Note: the PDK is modified. The flow below ran on IHP SG13G2 with a modified .lib file, in which the cells' delays, pin capacitances and power were randomly rescaled. The results are therefore not those of the original IHP SG13G2. The other PDK files (.lef, .gds, wire RC) are unchanged.

[config.mk]
export PLATFORM = ihp-sg13g2
export DESIGN_NAME = rgb_led_pwm_driver
export DESIGN_NICKNAME = d
export VERILOG_FILES = /design/src/rtl/rgb_led_pwm_driver.sv
export SDC_FILE = /design/constraint.sdc
export NUM_CORES = 1
export LEC_CHECK = 0
export BUFFER_PORTS_ARGS = -buffer_cell sg13g2_buf_2
export CORE_AREA = 20 20 138 141
export CTS_CLUSTER_DIAMETER = 120
export CTS_CLUSTER_SIZE = 6
export DETAILED_ROUTE_END_ITERATION = 12
export DIE_AREA = 0 0 158 161
export LIB_FILES = /design/modified/sg13g2_stdcell_typ_1p20V_25C.lib
export MAX_ROUTING_LAYER = Metal4
export PLACE_DENSITY = 0.52
export SYNTH_ARGS = -nofsm -noshare
export SYNTH_HDL_FRONTEND = slang
export SYNTH_SLANG_ARGS = --single-unit
[constraint.sdc]
create_clock -name clk -period 1.8 [get_ports clk]
set_input_delay 0.09 -clock clk [delete_from_list [all_inputs] [get_ports clk]]
set_output_delay 0.09 -clock clk [all_outputs]
set_load 0.1 [all_outputs]
[src/rtl/rgb_led_pwm_driver.sv]
// RGB status driver for NUM_LEDS LEDs: maps game state/timer to solid, blink or sweep
// patterns, dimmed by a free-running PWM. All outputs are registered.
module rgb_led_pwm_driver #(
    parameter int NUM_LEDS    = 4,
    parameter int PWM_BITS    = 8,
    parameter int TIMER_W     = 7,
    parameter int BLINK_HALF  = 25000000,
    parameter int WARN_THRESH = 3
) (
    input  logic                clk,
    input  logic                rst_n,
    input  logic [2:0]          state,
    input  logic                timer_running,
    input  logic [TIMER_W-1:0]  timer,
    input  logic [PWM_BITS-1:0] brightness,
    output logic [NUM_LEDS-1:0] led_red,
    output logic [NUM_LEDS-1:0] led_green,
    output logic [NUM_LEDS-1:0] led_blue
);

    localparam int CNT_W = $clog2(BLINK_HALF);
    localparam int IDX_W = (NUM_LEDS > 1) ? $clog2(NUM_LEDS) : 1;

    typedef enum logic [1:0] {
        MODE_OFF,
        MODE_SOLID,
        MODE_BLINK,
        MODE_SWEEP
    } mode_e;

    // Colour is a {red, green, blue} channel set.
    localparam logic [2:0] COL_NONE   = 3'b000;
    localparam logic [2:0] COL_RED    = 3'b100;
    localparam logic [2:0] COL_GREEN  = 3'b010;
    localparam logic [2:0] COL_YELLOW = 3'b110;

    mode_e               sel_mode, mode_q;
    logic [2:0]          sel_colour, colour_q;
    logic [PWM_BITS-1:0] pwm_cnt;
    logic [CNT_W-1:0]    blink_cnt;
    logic                blink_on;
    logic [IDX_W-1:0]    sweep_idx;
    logic                pwm_on;
    logic                restart;
    logic                blink_wrap;
    logic [NUM_LEDS-1:0] led_mask;

    // NOTE: every variable driven in always_comb gets a default first, so no path leaves it unassigned (no latch).
    always_comb begin
        sel_mode   = MODE_OFF;
        sel_colour = COL_NONE;
        case (state)
            3'b001: begin
                if (timer_running) begin
                    if (timer > TIMER_W'(WARN_THRESH)) begin
                        sel_mode   = MODE_SOLID;
                        sel_colour = COL_YELLOW;
                    end else if (timer != '0) begin
                        sel_mode   = MODE_BLINK;
                        sel_colour = COL_YELLOW;
                    end else begin
                        sel_mode   = MODE_SOLID;
                        sel_colour = COL_GREEN;
                    end
                end
            end
            3'b011: begin
                sel_mode   = MODE_BLINK;
                sel_colour = COL_RED;
            end
            3'b101: begin
                sel_mode   = MODE_SWEEP;
                sel_colour = COL_GREEN;
            end
            default: ;
        endcase
    end

    assign restart    = (sel_mode != mode_q) || (sel_colour != colour_q);
    assign blink_wrap = (blink_cnt == CNT_W'(BLINK_HALF - 1));
    assign pwm_on     = (brightness == {PWM_BITS{1'b1}}) || (pwm_cnt < brightness);

    always_comb begin
        led_mask = '0;
        for (int i = 0; i < NUM_LEDS; i++) begin
            case (mode_q)
                MODE_SOLID: led_mask[i] = 1'b1;
                MODE_BLINK: led_mask[i] = blink_on;
                MODE_SWEEP: led_mask[i] = (sweep_idx == IDX_W'(i));
                default:    led_mask[i] = 1'b0;
            endcase
        end
    end

    // NOTE: sequential state uses non-blocking assignments so every register samples pre-edge values.
    always_ff @(posedge clk or negedge rst_n) begin
        if (!rst_n) begin
            mode_q    <= MODE_OFF;
            colour_q  <= COL_NONE;
            pwm_cnt   <= '0;
            blink_cnt <= '0;
            blink_on  <= 1'b1;
            sweep_idx <= '0;
            led_red   <= '0;
            led_green <= '0;
            led_blue  <= '0;
        end else begin
            mode_q   <= sel_mode;
            colour_q <= sel_colour;
            pwm_cnt  <= pwm_cnt + 1'b1;

            // A new pattern always begins lit at LED 0, overriding a coincident wrap.
            if (restart) begin
                blink_cnt <= '0;
                blink_on  <= 1'b1;
                sweep_idx <= '0;
            end else if (blink_wrap) begin
                blink_cnt <= '0;
                blink_on  <= ~blink_on;
                sweep_idx <= (sweep_idx == IDX_W'(NUM_LEDS - 1)) ? '0 : sweep_idx + 1'b1;
            end else begin
                blink_cnt <= blink_cnt + 1'b1;
            end

            led_red   <= led_mask & {NUM_LEDS{pwm_on & colour_q[2]}};
            led_green <= led_mask & {NUM_LEDS{pwm_on & colour_q[1]}};
            led_blue  <= led_mask & {NUM_LEDS{pwm_on & colour_q[0]}};
        end
    end

endmodule

[ihp-sg13g2_excerpts/config.mk]
# From ihp-sg13g2/config.mk (excerpt)
# The design's config.mk overrides what is set with ?=.
export DONT_USE_CELLS += \
sg13g2_lgcp_1 \
sg13g2_sighold \
sg13g2_slgcp_1 \
sg13g2_dfrbp_2
export IO_PLACER_V ?= Metal2
export IO_PLACER_H ?= Metal3
export CORE_MARGIN ?= 17.5
export PLACE_DENSITY ?= 0.65
export MIN_ROUTING_LAYER    ?= Metal2
export MAX_ROUTING_LAYER    ?= Metal5
[ihp-sg13g2_excerpts/tech.lef]
# From ihp-sg13g2/lef/sg13g2_tech.lef (excerpt)
LAYER Metal2
  TYPE ROUTING ;
  DIRECTION VERTICAL ;
  PITCH 0.48 ;
  WIDTH 0.20 ;
END Metal2
LAYER Metal3
  TYPE ROUTING ;
  DIRECTION HORIZONTAL ;
  PITCH 0.42 ;
  WIDTH 0.20 ;
END Metal3
LAYER Metal4
  TYPE ROUTING ;
  DIRECTION VERTICAL ;
  PITCH 0.48 ;
  WIDTH 0.20 ;
END Metal4
LAYER Metal5
  TYPE ROUTING ;
  DIRECTION HORIZONTAL ;
  PITCH 0.42 ;
  WIDTH 0.20 ;
END Metal5
# From ihp-sg13g2/lef/sg13g2_stdcell.lef (excerpt)
SITE CoreSite
  CLASS CORE ;
  SIZE 0.48 BY 3.78 ;
END CoreSite
[ihp-sg13g2_excerpts/setRC.tcl]
# From ihp-sg13g2/setRC.tcl (excerpt)
# Resistance in kohm and capacitance in pF, per um of wire. Final timing uses extracted values instead.
set_layer_rc -layer Metal2 -resistance 2.53519E-03 -capacitance 1.69121E-04
set_layer_rc -layer Metal3 -resistance 1.54329E-03 -capacitance 1.82832E-04
set_layer_rc -layer Metal4 -resistance 6.31424E-04 -capacitance 1.66454E-04
set_layer_rc -layer Metal5 -resistance 6.84051E-04 -capacitance 8.57431E-05
set_wire_rc -signal -resistance 2.07259E-03 -capacitance 1.73072E-04
set_wire_rc -clock -resistance 2.48603E-03 -capacitance 1.44812E-04
[ihp-sg13g2_excerpts/modified/cells.lib]
/* Modified .lib (not the original IHP SG13G2 values) */
/* Excerpt of the modified library that the flow read. Cells: for some kinds of gate, the type with
   the most instances after synthesis. Some cells of the worst setup path after layout are included.
   Delay tables are given for some arcs of that path, cut to the rows and columns near its slews and
   loads. Where several tables fit an arc's edges, the slowest sets its delay; tables that set no
   delay on this path are left out. Further tables are examples, with their first few index points
   only. Everything else is left out. */
/* /design/modified/sg13g2_stdcell_typ_1p20V_25C.lib (modified) */
library (sg13g2_stdcell_typ_1p20V_25C) {
  delay_model : table_lookup;
  capacitive_load_unit (1,pf);
  leakage_power_unit : "1pW";
  time_unit : "1ns";
  voltage_unit : "1V";
  input_threshold_pct_fall : 50;
  input_threshold_pct_rise : 50;
  nom_voltage : 1.2;
  output_threshold_pct_fall : 50;
  output_threshold_pct_rise : 50;
  slew_lower_threshold_pct_fall : 20;
  slew_lower_threshold_pct_rise : 20;
  slew_upper_threshold_pct_fall : 80;
  slew_upper_threshold_pct_rise : 80;
  power_lut_template (POWER_7x7ds1) {
    variable_1 : input_transition_time;
    variable_2 : total_output_net_capacitance;
  }
  lu_table_template (TIMING_DELAY_7x7ds1) {
    variable_1 : input_net_transition;
    variable_2 : total_output_net_capacitance;
  }
  power_lut_template (passive_POWER_7x1ds1) {
    variable_1 : input_transition_time;
  }
  cell (sg13g2_a21oi_1) {
    area : 9.072;
    cell_leakage_power : 170.571;
    pin (Y) {
      direction : "output";
      function : "!((A1*A2)+B1)";
      max_capacitance : 0.3;
      timing () {
        related_pin : "A1";
        timing_sense : negative_unate;
        timing_type : combinational;
        cell_rise (TIMING_DELAY_7x7ds1) {
          index_1 ("0.0186, 0.0966");
          index_2 ("0.001, 0.0234, 0.039");
          values ( \
            "0.0464411, 0.176916, 0.266049", \
            "0.0719213, 0.20905, 0.298603" \
          );
        }
      }
    }
    pin (A1) {
      direction : "input";
      capacitance : 0.00298378;
    }
    pin (A2) {
      direction : "input";
      capacitance : 0.003019;
    }
    pin (B1) {
      direction : "input";
      capacitance : 0.00284951;
    }
  }
  cell (sg13g2_and2_1) {
    area : 9.072;
    cell_leakage_power : 254.579;
    pin (X) {
      direction : "output";
      function : "(A*B)";
      max_capacitance : 0.3;
    }
    pin (A) {
      direction : "input";
      capacitance : 0.00203405;
    }
    pin (B) {
      direction : "input";
      capacitance : 0.0020289;
    }
  }
  cell (sg13g2_and4_1) {
    area : 14.5152;
    pin (X) {
      direction : "output";
      function : "(A*B*C*D)";
      max_capacitance : 0.3;
      timing () {
        related_pin : "B";
        timing_sense : positive_unate;
        timing_type : combinational;
        cell_rise (TIMING_DELAY_7x7ds1) {
          index_1 ("0.0186, 0.0966");
          index_2 ("0.001, 0.0234");
          values ( \
            "0.0739981, 0.122262", \
            "0.0910867, 0.139516" \
          );
        }
      }
    }
    pin (A) {
      direction : "input";
      capacitance : 0.00189582;
    }
    pin (B) {
      direction : "input";
      capacitance : 0.00199663;
    }
    pin (C) {
      direction : "input";
      capacitance : 0.00199295;
    }
    pin (D) {
      direction : "input";
      capacitance : 0.00199932;
    }
  }
  cell (sg13g2_buf_1) {
    area : 7.2576;
    pin (X) {
      direction : "output";
      function : "A";
      max_capacitance : 0.3;
      timing () {
        related_pin : "A";
        timing_sense : positive_unate;
        timing_type : combinational;
        cell_fall (TIMING_DELAY_7x7ds1) {
          index_1 ("0.0966, 0.174, 0.3294");
          index_2 ("0.001, 0.0234, 0.039");
          values ( \
            "0.0794976, 0.132186, 0.164689", \
            "0.0980415, 0.152022, 0.184625", \
            "0.123434, 0.180968, 0.213483" \
          );
        }
      }
    }
    pin (A) {
      direction : "input";
      capacitance : 0.00174281;
    }
  }
  cell (sg13g2_buf_4) {
    area : 14.5152;
    cell_leakage_power : 850.132;
    pin (X) {
      direction : "output";
      function : "A";
      max_capacitance : 1.2;
    }
    pin (A) {
      direction : "input";
      capacitance : 0.00285066;
    }
  }
  cell (sg13g2_dfrbpq_1) {
    area : 48.9888;
    cell_leakage_power : 1015.93;
    pin (Q) {
      direction : "output";
      function : "IQ";
      max_capacitance : 0.3;
      timing () {
        related_pin : "CLK";
        timing_sense : non_unate;
        timing_type : rising_edge;
        cell_rise (TIMING_DELAY_7x7ds1) {
          index_1 ("0.0186, 0.0966");
          index_2 ("0.001, 0.0234");
          values ( \
            "0.142244, 0.201616", \
            "0.176434, 0.236329" \
          );
        }
      }
    }
    pin (CLK) {
      direction : "input";
      capacitance : 0.00224344;
      internal_power () {
        rise_power (passive_POWER_7x1ds1) {
          index_1 ("0.0186, 0.0966");
          values ( \
            "0.0140294, 0.0135388" \
          );
        }
      }
    }
    pin (D) {
      direction : "input";
      capacitance : 0.00114989;
    }
    pin (RESET_B) {
      direction : "input";
      capacitance : 0.00412019;
    }
    ff (IQ,IQN) {
      clear : "RESET_B'";
      clocked_on : "CLK";
      next_state : "D";
    }
  }
  cell (sg13g2_inv_1) {
    area : 5.4432;
    cell_leakage_power : 97.0249;
    pin (Y) {
      direction : "output";
      function : "!(A)";
      max_capacitance : 0.3;
      timing () {
        related_pin : "A";
        timing_sense : negative_unate;
        timing_type : combinational;
        cell_rise (TIMING_DELAY_7x7ds1) {
          index_1 ("0.0186, 0.0966, 0.174");
          index_2 ("0.001, 0.0234, 0.039");
          values ( \
            "0.0108993, 0.0449954, 0.0679126", \
            "0.0211117, 0.0675109, 0.0913413", \
            "0.0262134, 0.0853459, 0.111956" \
          );
        }
      }
    }
    pin (A) {
      direction : "input";
      capacitance : 0.0029248;
    }
  }
  cell (sg13g2_mux2_1) {
    area : 18.144;
    cell_leakage_power : 396.606;
    pin (X) {
      direction : "output";
      function : "(!S*A0)+(S*A1)";
      max_capacitance : 0.3;
      timing () {
        related_pin : "A0";
        timing_sense : positive_unate;
        timing_type : combinational;
        cell_rise (TIMING_DELAY_7x7ds1) {
          index_1 ("0.0186, 0.0966");
          index_2 ("0.001, 0.0234, 0.039");
          values ( \
            "0.0637652, 0.120764, 0.156591", \
            "0.0924288, 0.149696, 0.185601" \
          );
        }
      }
    }
    pin (A0) {
      direction : "input";
      capacitance : 0.00222444;
    }
    pin (A1) {
      direction : "input";
      capacitance : 0.00230769;
    }
    pin (S) {
      direction : "input";
      capacitance : 0.00404025;
    }
  }
  cell (sg13g2_nand2_1) {
    area : 7.2576;
    cell_leakage_power : 121.868;
    pin (Y) {
      direction : "output";
      function : "!(A*B)";
      max_capacitance : 0.3;
    }
    pin (A) {
      direction : "input";
      capacitance : 0.00279935;
    }
    pin (B) {
      direction : "input";
      capacitance : 0.00288878;
    }
  }
  cell (sg13g2_nand4_1) {
    area : 10.8864;
    pin (Y) {
      direction : "output";
      function : "!(A*B*C*D)";
      max_capacitance : 0.3;
      timing () {
        related_pin : "D";
        timing_sense : negative_unate;
        timing_type : combinational;
        cell_fall (TIMING_DELAY_7x7ds1) {
          index_1 ("0.0186, 0.0966");
          index_2 ("0.001, 0.0234");
          values ( \
            "0.0655355, 0.206103", \
            "0.0859473, 0.229088" \
          );
        }
      }
    }
    pin (A) {
      direction : "input";
      capacitance : 0.0027849;
    }
    pin (B) {
      direction : "input";
      capacitance : 0.00292003;
    }
    pin (C) {
      direction : "input";
      capacitance : 0.0029382;
    }
    pin (D) {
      direction : "input";
      capacitance : 0.00290936;
    }
  }
  cell (sg13g2_nor2_1) {
    area : 7.2576;
    cell_leakage_power : 182.432;
    pin (Y) {
      direction : "output";
      function : "!(A+B)";
      max_capacitance : 0.3;
      internal_power () {
        related_pin : "B";
        rise_power (POWER_7x7ds1) {
          index_1 ("0.0186, 0.0966");
          index_2 ("0.001, 0.0234");
          values ( \
            "0.0033279, 0.00395035", \
            "0.00320362, 0.00357298" \
          );
        }
      }
    }
    pin (A) {
      direction : "input";
      capacitance : 0.0022501;
    }
    pin (B) {
      direction : "input";
      capacitance : 0.0021601;
    }
  }
  cell (sg13g2_nor2_2) {
    area : 10.8864;
    pin (Y) {
      direction : "output";
      function : "!(A+B)";
      max_capacitance : 0.3;
      timing () {
        related_pin : "B";
        timing_sense : negative_unate;
        timing_type : combinational;
        cell_fall (TIMING_DELAY_7x7ds1) {
          index_1 ("0.0186, 0.0966");
          index_2 ("0.001, 0.0234");
          values ( \
            "0.0156081, 0.0376122", \
            "0.0305203, 0.0687693" \
          );
        }
      }
    }
    pin (A) {
      direction : "input";
      capacitance : 0.00429446;
    }
    pin (B) {
      direction : "input";
      capacitance : 0.0041472;
    }
  }
  cell (sg13g2_nor4_1) {
    area : 10.8864;
    pin (Y) {
      direction : "output";
      function : "!(A+B+C+D)";
      max_capacitance : 0.3;
      timing () {
        related_pin : "D";
        timing_sense : negative_unate;
        timing_type : combinational;
        cell_rise (TIMING_DELAY_7x7ds1) {
          index_1 ("0.0186, 0.0966, 0.174");
          index_2 ("0.001, 0.0234");
          values ( \
            "0.0563131, 0.26914", \
            "0.0756349, 0.289266", \
            "0.0906422, 0.310677" \
          );
        }
      }
    }
    pin (A) {
      direction : "input";
      capacitance : 0.00221019;
    }
    pin (B) {
      direction : "input";
      capacitance : 0.00222222;
    }
    pin (C) {
      direction : "input";
      capacitance : 0.00219952;
    }
    pin (D) {
      direction : "input";
      capacitance : 0.00209612;
    }
  }
  cell (sg13g2_o21ai_1) {
    area : 9.072;
    cell_leakage_power : 315.334;
    pin (Y) {
      direction : "output";
      function : "!((A1+A2)*B1)";
      max_capacitance : 0.3;
      timing () {
        related_pin : "A1";
        timing_sense : negative_unate;
        timing_type : combinational;
        cell_rise (TIMING_DELAY_7x7ds1) {
          index_1 ("0.0186, 0.0966, 0.174");
          index_2 ("0.001, 0.0234, 0.039");
          values ( \
            "0.0401049, 0.134176, 0.19859", \
            "0.057209, 0.153619, 0.218203", \
            "0.0683304, 0.170259, 0.235079" \
          );
        }
      }
    }
    pin (A1) {
      direction : "input";
      capacitance : 0.00269724;
    }
    pin (A2) {
      direction : "input";
      capacitance : 0.00267248;
    }
    pin (B1) {
      direction : "input";
      capacitance : 0.0025677;
    }
  }
  cell (sg13g2_or2_2) {
    area : 10.8864;
    cell_leakage_power : 379.949;
    pin (X) {
      direction : "output";
      function : "(A+B)";
      max_capacitance : 0.6;
      timing () {
        related_pin : "A";
        timing_sense : positive_unate;
        timing_type : combinational;
        cell_rise (TIMING_DELAY_7x7ds1) {
          index_1 ("0.0186, 0.0966, 0.174");
          index_2 ("0.001, 0.0468, 0.078");
          values ( \
            "0.0406122, 0.0842941, 0.110923", \
            "0.0659544, 0.110105, 0.136724", \
            "0.0832662, 0.128724, 0.155299" \
          );
        }
      }
    }
    pin (A) {
      direction : "input";
      capacitance : 0.00243153;
    }
    pin (B) {
      direction : "input";
      capacitance : 0.00226079;
    }
  }
  cell (sg13g2_tielo) {
    area : 7.2576;
    cell_leakage_power : 92.5568;
    pin (L_LO) {
      direction : "output";
      function : "0";
    }
  }
  cell (sg13g2_xnor2_1) {
    area : 14.5152;
    cell_leakage_power : 317.47;
    pin (Y) {
      direction : "output";
      function : "!(A^B)";
      max_capacitance : 0.3;
      timing () {
        related_pin : "B";
        timing_sense : positive_unate;
        timing_type : combinational;
        when : "A";
        cell_rise (TIMING_DELAY_7x7ds1) {
          index_1 ("0.0966, 0.174");
          index_2 ("0.001, 0.0234");
          values ( \
            "0.0722383, 0.121437", \
            "0.0876089, 0.137451" \
          );
        }
      }
      internal_power () {
        related_pin : "B";
        rise_power (POWER_7x7ds1) {
          index_1 ("0.0186, 0.0966, 0.174");
          index_2 ("0.001, 0.0234, 0.039");
          values ( \
            "0.00827285, 0.00823846, 0.00805078", \
            "0.00792217, 0.00808612, 0.00804628", \
            "0.00792797, 0.00810062, 0.00804343" \
          );
        }
      }
    }
    pin (A) {
      direction : "input";
      capacitance : 0.00399147;
    }
    pin (B) {
      direction : "input";
      capacitance : 0.0036127;
    }
  }
}
# results with the modified .lib
# Use of the excerpt's cells after synthesis
# synth_cells_by_type
lib_cell,count,area_um2
dfrbpq_1,48,2351.5
nor2_1,25,181.4
xnor2_1,23,333.8
nor2_2,20,217.7
nand2_1,18,130.6
inv_1,15,81.6
o21ai_1,12,108.9
nand4_1,9,98.0
a21oi_1,6,54.4
buf_4,5,72.6
and2_1,5,45.4
nor4_1,4,43.5
buf_1,4,29.0
mux2_1,3,54.4
and4_1,3,43.5
or2_2,2,21.8
tielo,1,7.3
types not in the excerpt (16),78,845.4
all cells,281,4721.0

# Slew, load and delay along the final worst setup path
# With extracted wires. A load is pins plus wire; the timer also models wire resistance, so a delay can differ from the table's value at that load.
# layout_path_start
path_type,reg2reg
launch_clock_arrival_ns,0.1927
# layout_arcs
lib_cell,arc,edge_in_out,input_wire_delay_ns,input_transition_ns,fanout,load_cap_pF,cell_delay_ns,out_arrival_ns
dfrbpq_1,CLK->Q,rise->rise,0.0000,0.0362,5,0.0229,0.2080,0.4006
and4_1,B->X,rise->rise,0.0004,0.0905,4,0.0155,0.1210,0.5220
and4_1,C->X,rise->rise,0.0002,0.0498,6,0.0269,0.1392,0.6614
nand4_1,D->Y,rise->fall,0.0004,0.0734,3,0.0131,0.1566,0.8185
buf_1,A->X,fall->fall,0.0002,0.1381,7,0.0247,0.1453,0.9640
nor4_1,D->Y,fall->rise,0.0003,0.0777,1,0.0050,0.1091,1.0733
xnor2_1,B->Y,rise->rise,0.0000,0.1185,1,0.0053,0.0860,1.1594
nor2_2,B->Y,rise->fall,0.0000,0.0622,1,0.0016,0.0248,1.1842
# layout_path_end
arrival_time_ns,1.1842
required_ns,1.8900
slack_ns,0.7058

# results with the modified .lib
==> results.sh <==
export IMPL_grt_max_degree=9
export IMPL_fin_ws_ns=0.706
export IMPL_die_w_um=158
export IMPL_wirelength_um=7210
export IMPL_routedWlPerCell_um=22.4
export IMPL_layout_common_cells="48 x dfrbpq_1, 28 x buf_2, 25 x nor2_1, 23 x xnor2_1, 20 x nor2_2"
export IMPL_via_count=1858
export IMPL_skew_ns=0.00494
export IMPL_cts_sinks=48
export IMPL_area_delta_synth_final_pct=7.57
export IMPL_fillCellCount=887
export IMPL_ys_types=33
export IMPL_ios=33
export IMPL_ant_nets=0
export IMPL_grt_pass1_wl_um=11900
export IMPL_syn_avg_cell_area_um2=16.8
export IMPL_clock_path_buffers=2
export IMPL_port_buffers=28
export IMPL_insertion_delay_ns=0.20
export IMPL_drcViolationCount=0
export IMPL_slowest_delay_ns=0.21
export IMPL_nets=345
export IMPL_crit_top_cell="and4_1"
export IMPL_cp_end_kind="register"
export IMPL_coreArea_um2=13800
export IMPL_ys_seq_area_frac=0.498
export IMPL_dpl_hpwl_um=5710
export IMPL_start_util=0.343
export IMPL_path_max_fanout=7
export IMPL_regArea_um2=2350
export IMPL_drtIter0Drc=104
export IMPL_timing_fmax_mhz=914
export IMPL_maxSlewViolCount=0
export IMPL_p_leak_nw=919
export IMPL_rsz0062_at_grt="false"
export IMPL_drive_above_1_share=0.196
export IMPL_firstDrtPassIters=4
export IMPL_cts_buffers=9
export IMPL_ctsResizeCount=0
export IMPL_diodes=0
export IMPL_crit_slowest_cell="dfrbpq_1"
export IMPL_syn_area_um2=4720
export IMPL_tap_cells=0
export IMPL_finalHoldViolCount=0
export IMPL_worst_slew_pin_transition_ns=0.318
export IMPL_die_y_um=161
export IMPL_clk_pin_slew_ns=0.04
export IMPL_fin_setup_tns_ns=0
export IMPL_setup_viol=0
export IMPL_antenna_found_initial=0
export IMPL_critPathLaunchType="register"
export IMPL_pre_cts_ws_ns=0.564
export IMPL_postCtsSetupBuffers=0
export IMPL_vdd_ir_drop_max_mv=3.51
export IMPL_status="complete, no violations"
export IMPL_track_usage=0.0570
export IMPL_via_per_inst=5.77
export IMPL_maxCapViolations=0
export IMPL_cts_max_level=3
export IMPL_total_power_mw=2.49
export IMPL_path_cells="and4_1 > and4_1 > nand4_1 > buf_1 > nor4_1 > xnor2_1 > nor2_2"
export IMPL_cts_root_buf="buf_4"
export IMPL_cts_tree="done"
export IMPL_required_ns=1.89
export IMPL_grt_overflow_total=0
export IMPL_hold_path_class="in2async"
export IMPL_relSlewSlack=0.873
export IMPL_yosys_warnings=1
export IMPL_fin_crit_ns=1.09
export IMPL_fin_crit_sh=0.608
export IMPL_postCtsHoldBufs=0
export IMPL_rows=31
export IMPL_multi_input_area_um2=2140
export IMPL_final_common_cell="dfrbpq_1"
export IMPL_grt_pass1_vias=2026
export IMPL_postSynthCellCount=281
export IMPL_drv_fanout=0
export IMPL_worstSetupPathType="reg2reg"
export IMPL_gp_congestion=0.600
export IMPL_synth_seq_cells=48
export IMPL_power_density_nw_per_um2=490
export IMPL_critPathArrivalTime_ns=1.18
export IMPL_dieArea_um2=25400
## where the power goes
part	internal (mW)	total [mW]	switching, mW
registers	1.85	1.85	0.00722
logic	0.0666	0.181	0.115
clock network	0.261	0.453	0.191
## cell usage after synthesis, drive strengths merged
cell type  count  area share
dfrbpq        48        0.50
nor2          45       0.085
xnor2         23       0.071
nand2         18       0.028
nand3         16       0.031
inv           15       0.017
nor2b         15       0.029
buf           12       0.030
nor3          12       0.026
o21ai         12       0.023
xor2          11       0.034
nand2b         9       0.017
nand4          9       0.021
a21oi          6       0.012
and2           5      0.0096
nor4           5       0.014
or2            4      0.0085
a221oi         3      0.0092
and4           3      0.0092
mux2           3       0.012
a22oi          2      0.0046
and3           2      0.0054
nand3b         1      0.0027
or4            1      0.0031
tielo          1      0.0015
## stage by stage
stage | utilization | hold WS, ns | instances | instance area [um2]
3_3_place_gp | 0.359 | 0.234 | 313 | 4950
5_1_grt | 0.369 | 0.0492 | 322 | 5080
2_1_floorplan | - | 0.168 | 284 | 4740
6_report | 0.369 | 0.0660 | 322 | 5080
3_5_place_dp | 0.359 | 0.239 | 313 | 4950
4_1_cts | 0.369 | 0.0538 | 322 | 5080
## sequential cells by signal, indices dropped and copies added, names as in the netlist
| name | count |
|---|---|
| pwm_cnt | 8 |
| blink_on | 1 |
| mode_q | 2 |
| led_green | 4 |
| blink_cnt | 25 |
| led_red | 4 |
| sweep_idx | 2 |
| colour_q | 2 |
## logic make-up (layout without fill, tap and decap cells)
| group | count (synthesis) | after routing | share of synthesized area |
|---|---|---|---|
| AND/OR/NAND/NOR | 145 | 145 | 0.288 |
| flip-flops | 48 | 48 | 0.498 |
| XOR/XNOR | 34 | 34 | 0.105 |
| buffers and inverters | 27 | 65 | 0.0477 |
| AO/OA/AOI/OAI | 23 | 23 | 0.0484 |
| multiplexers | 3 | 3 | 0.0115 |
| other | 1 | 4 | 0.00154 |
## worst max-delay path, delay by kind of cell (launching register included)
family	cells	cell delay, ns
and+or+nand+nor	5	0.55
DFF	1	0.21
buffers and inverters	1	0.15
xor gates and xnor gates	1	0.09
## layer usage
layer / vias to the layer above / part of all wire / wire (um) / GRT usage
Metal1: 1046 / - / - / -
Metal2: 790 / 0.54 / 3910 / 0.103
Metal3: 22 / 0.45 / 3210 / 0.0662
Metal4: 0 / 0.012 / 88 / 0
Metal5: - / 0 / 0 / -
## cell type report
class / count / area share
Multi-Input combinational cell: 205 / 0.421
Timing Repair Buffer: 41 / 0.0686
Clock buffer: 9 / 0.0257
Inverter: 15 / 0.0161
Tie cell: 4 / 0.00572
Sequential cell: 48 / 0.463
## final timing paths
kind / startpoint / end / slack (ns) / cells past startpoint
worst max register to register: blink_cnt[0]$_DFF_PN0_ / blink_cnt[22]$_DFF_PN0_ / 0.71 / 7
worst min register to register: pwm_cnt[7]$_DFF_PN0_ / pwm_cnt[7]$_DFF_PN0_ / 0.25 / 1
min in group clk: state[1] / colour_q[2]$_DFF_PN0_ / 0.07 / 3
max in group asynchronous: rst_n / led_red[2]$_DFF_PN0_ / 1.29 / 3
worst min-delay path: rst_n / blink_cnt[7]$_DFF_PN0_ / 0.07 / 1
worst max-delay path: blink_cnt[0]$_DFF_PN0_ / blink_cnt[22]$_DFF_PN0_ / 0.71 / 7
Note: power is estimated with default switching activity, not from simulation.
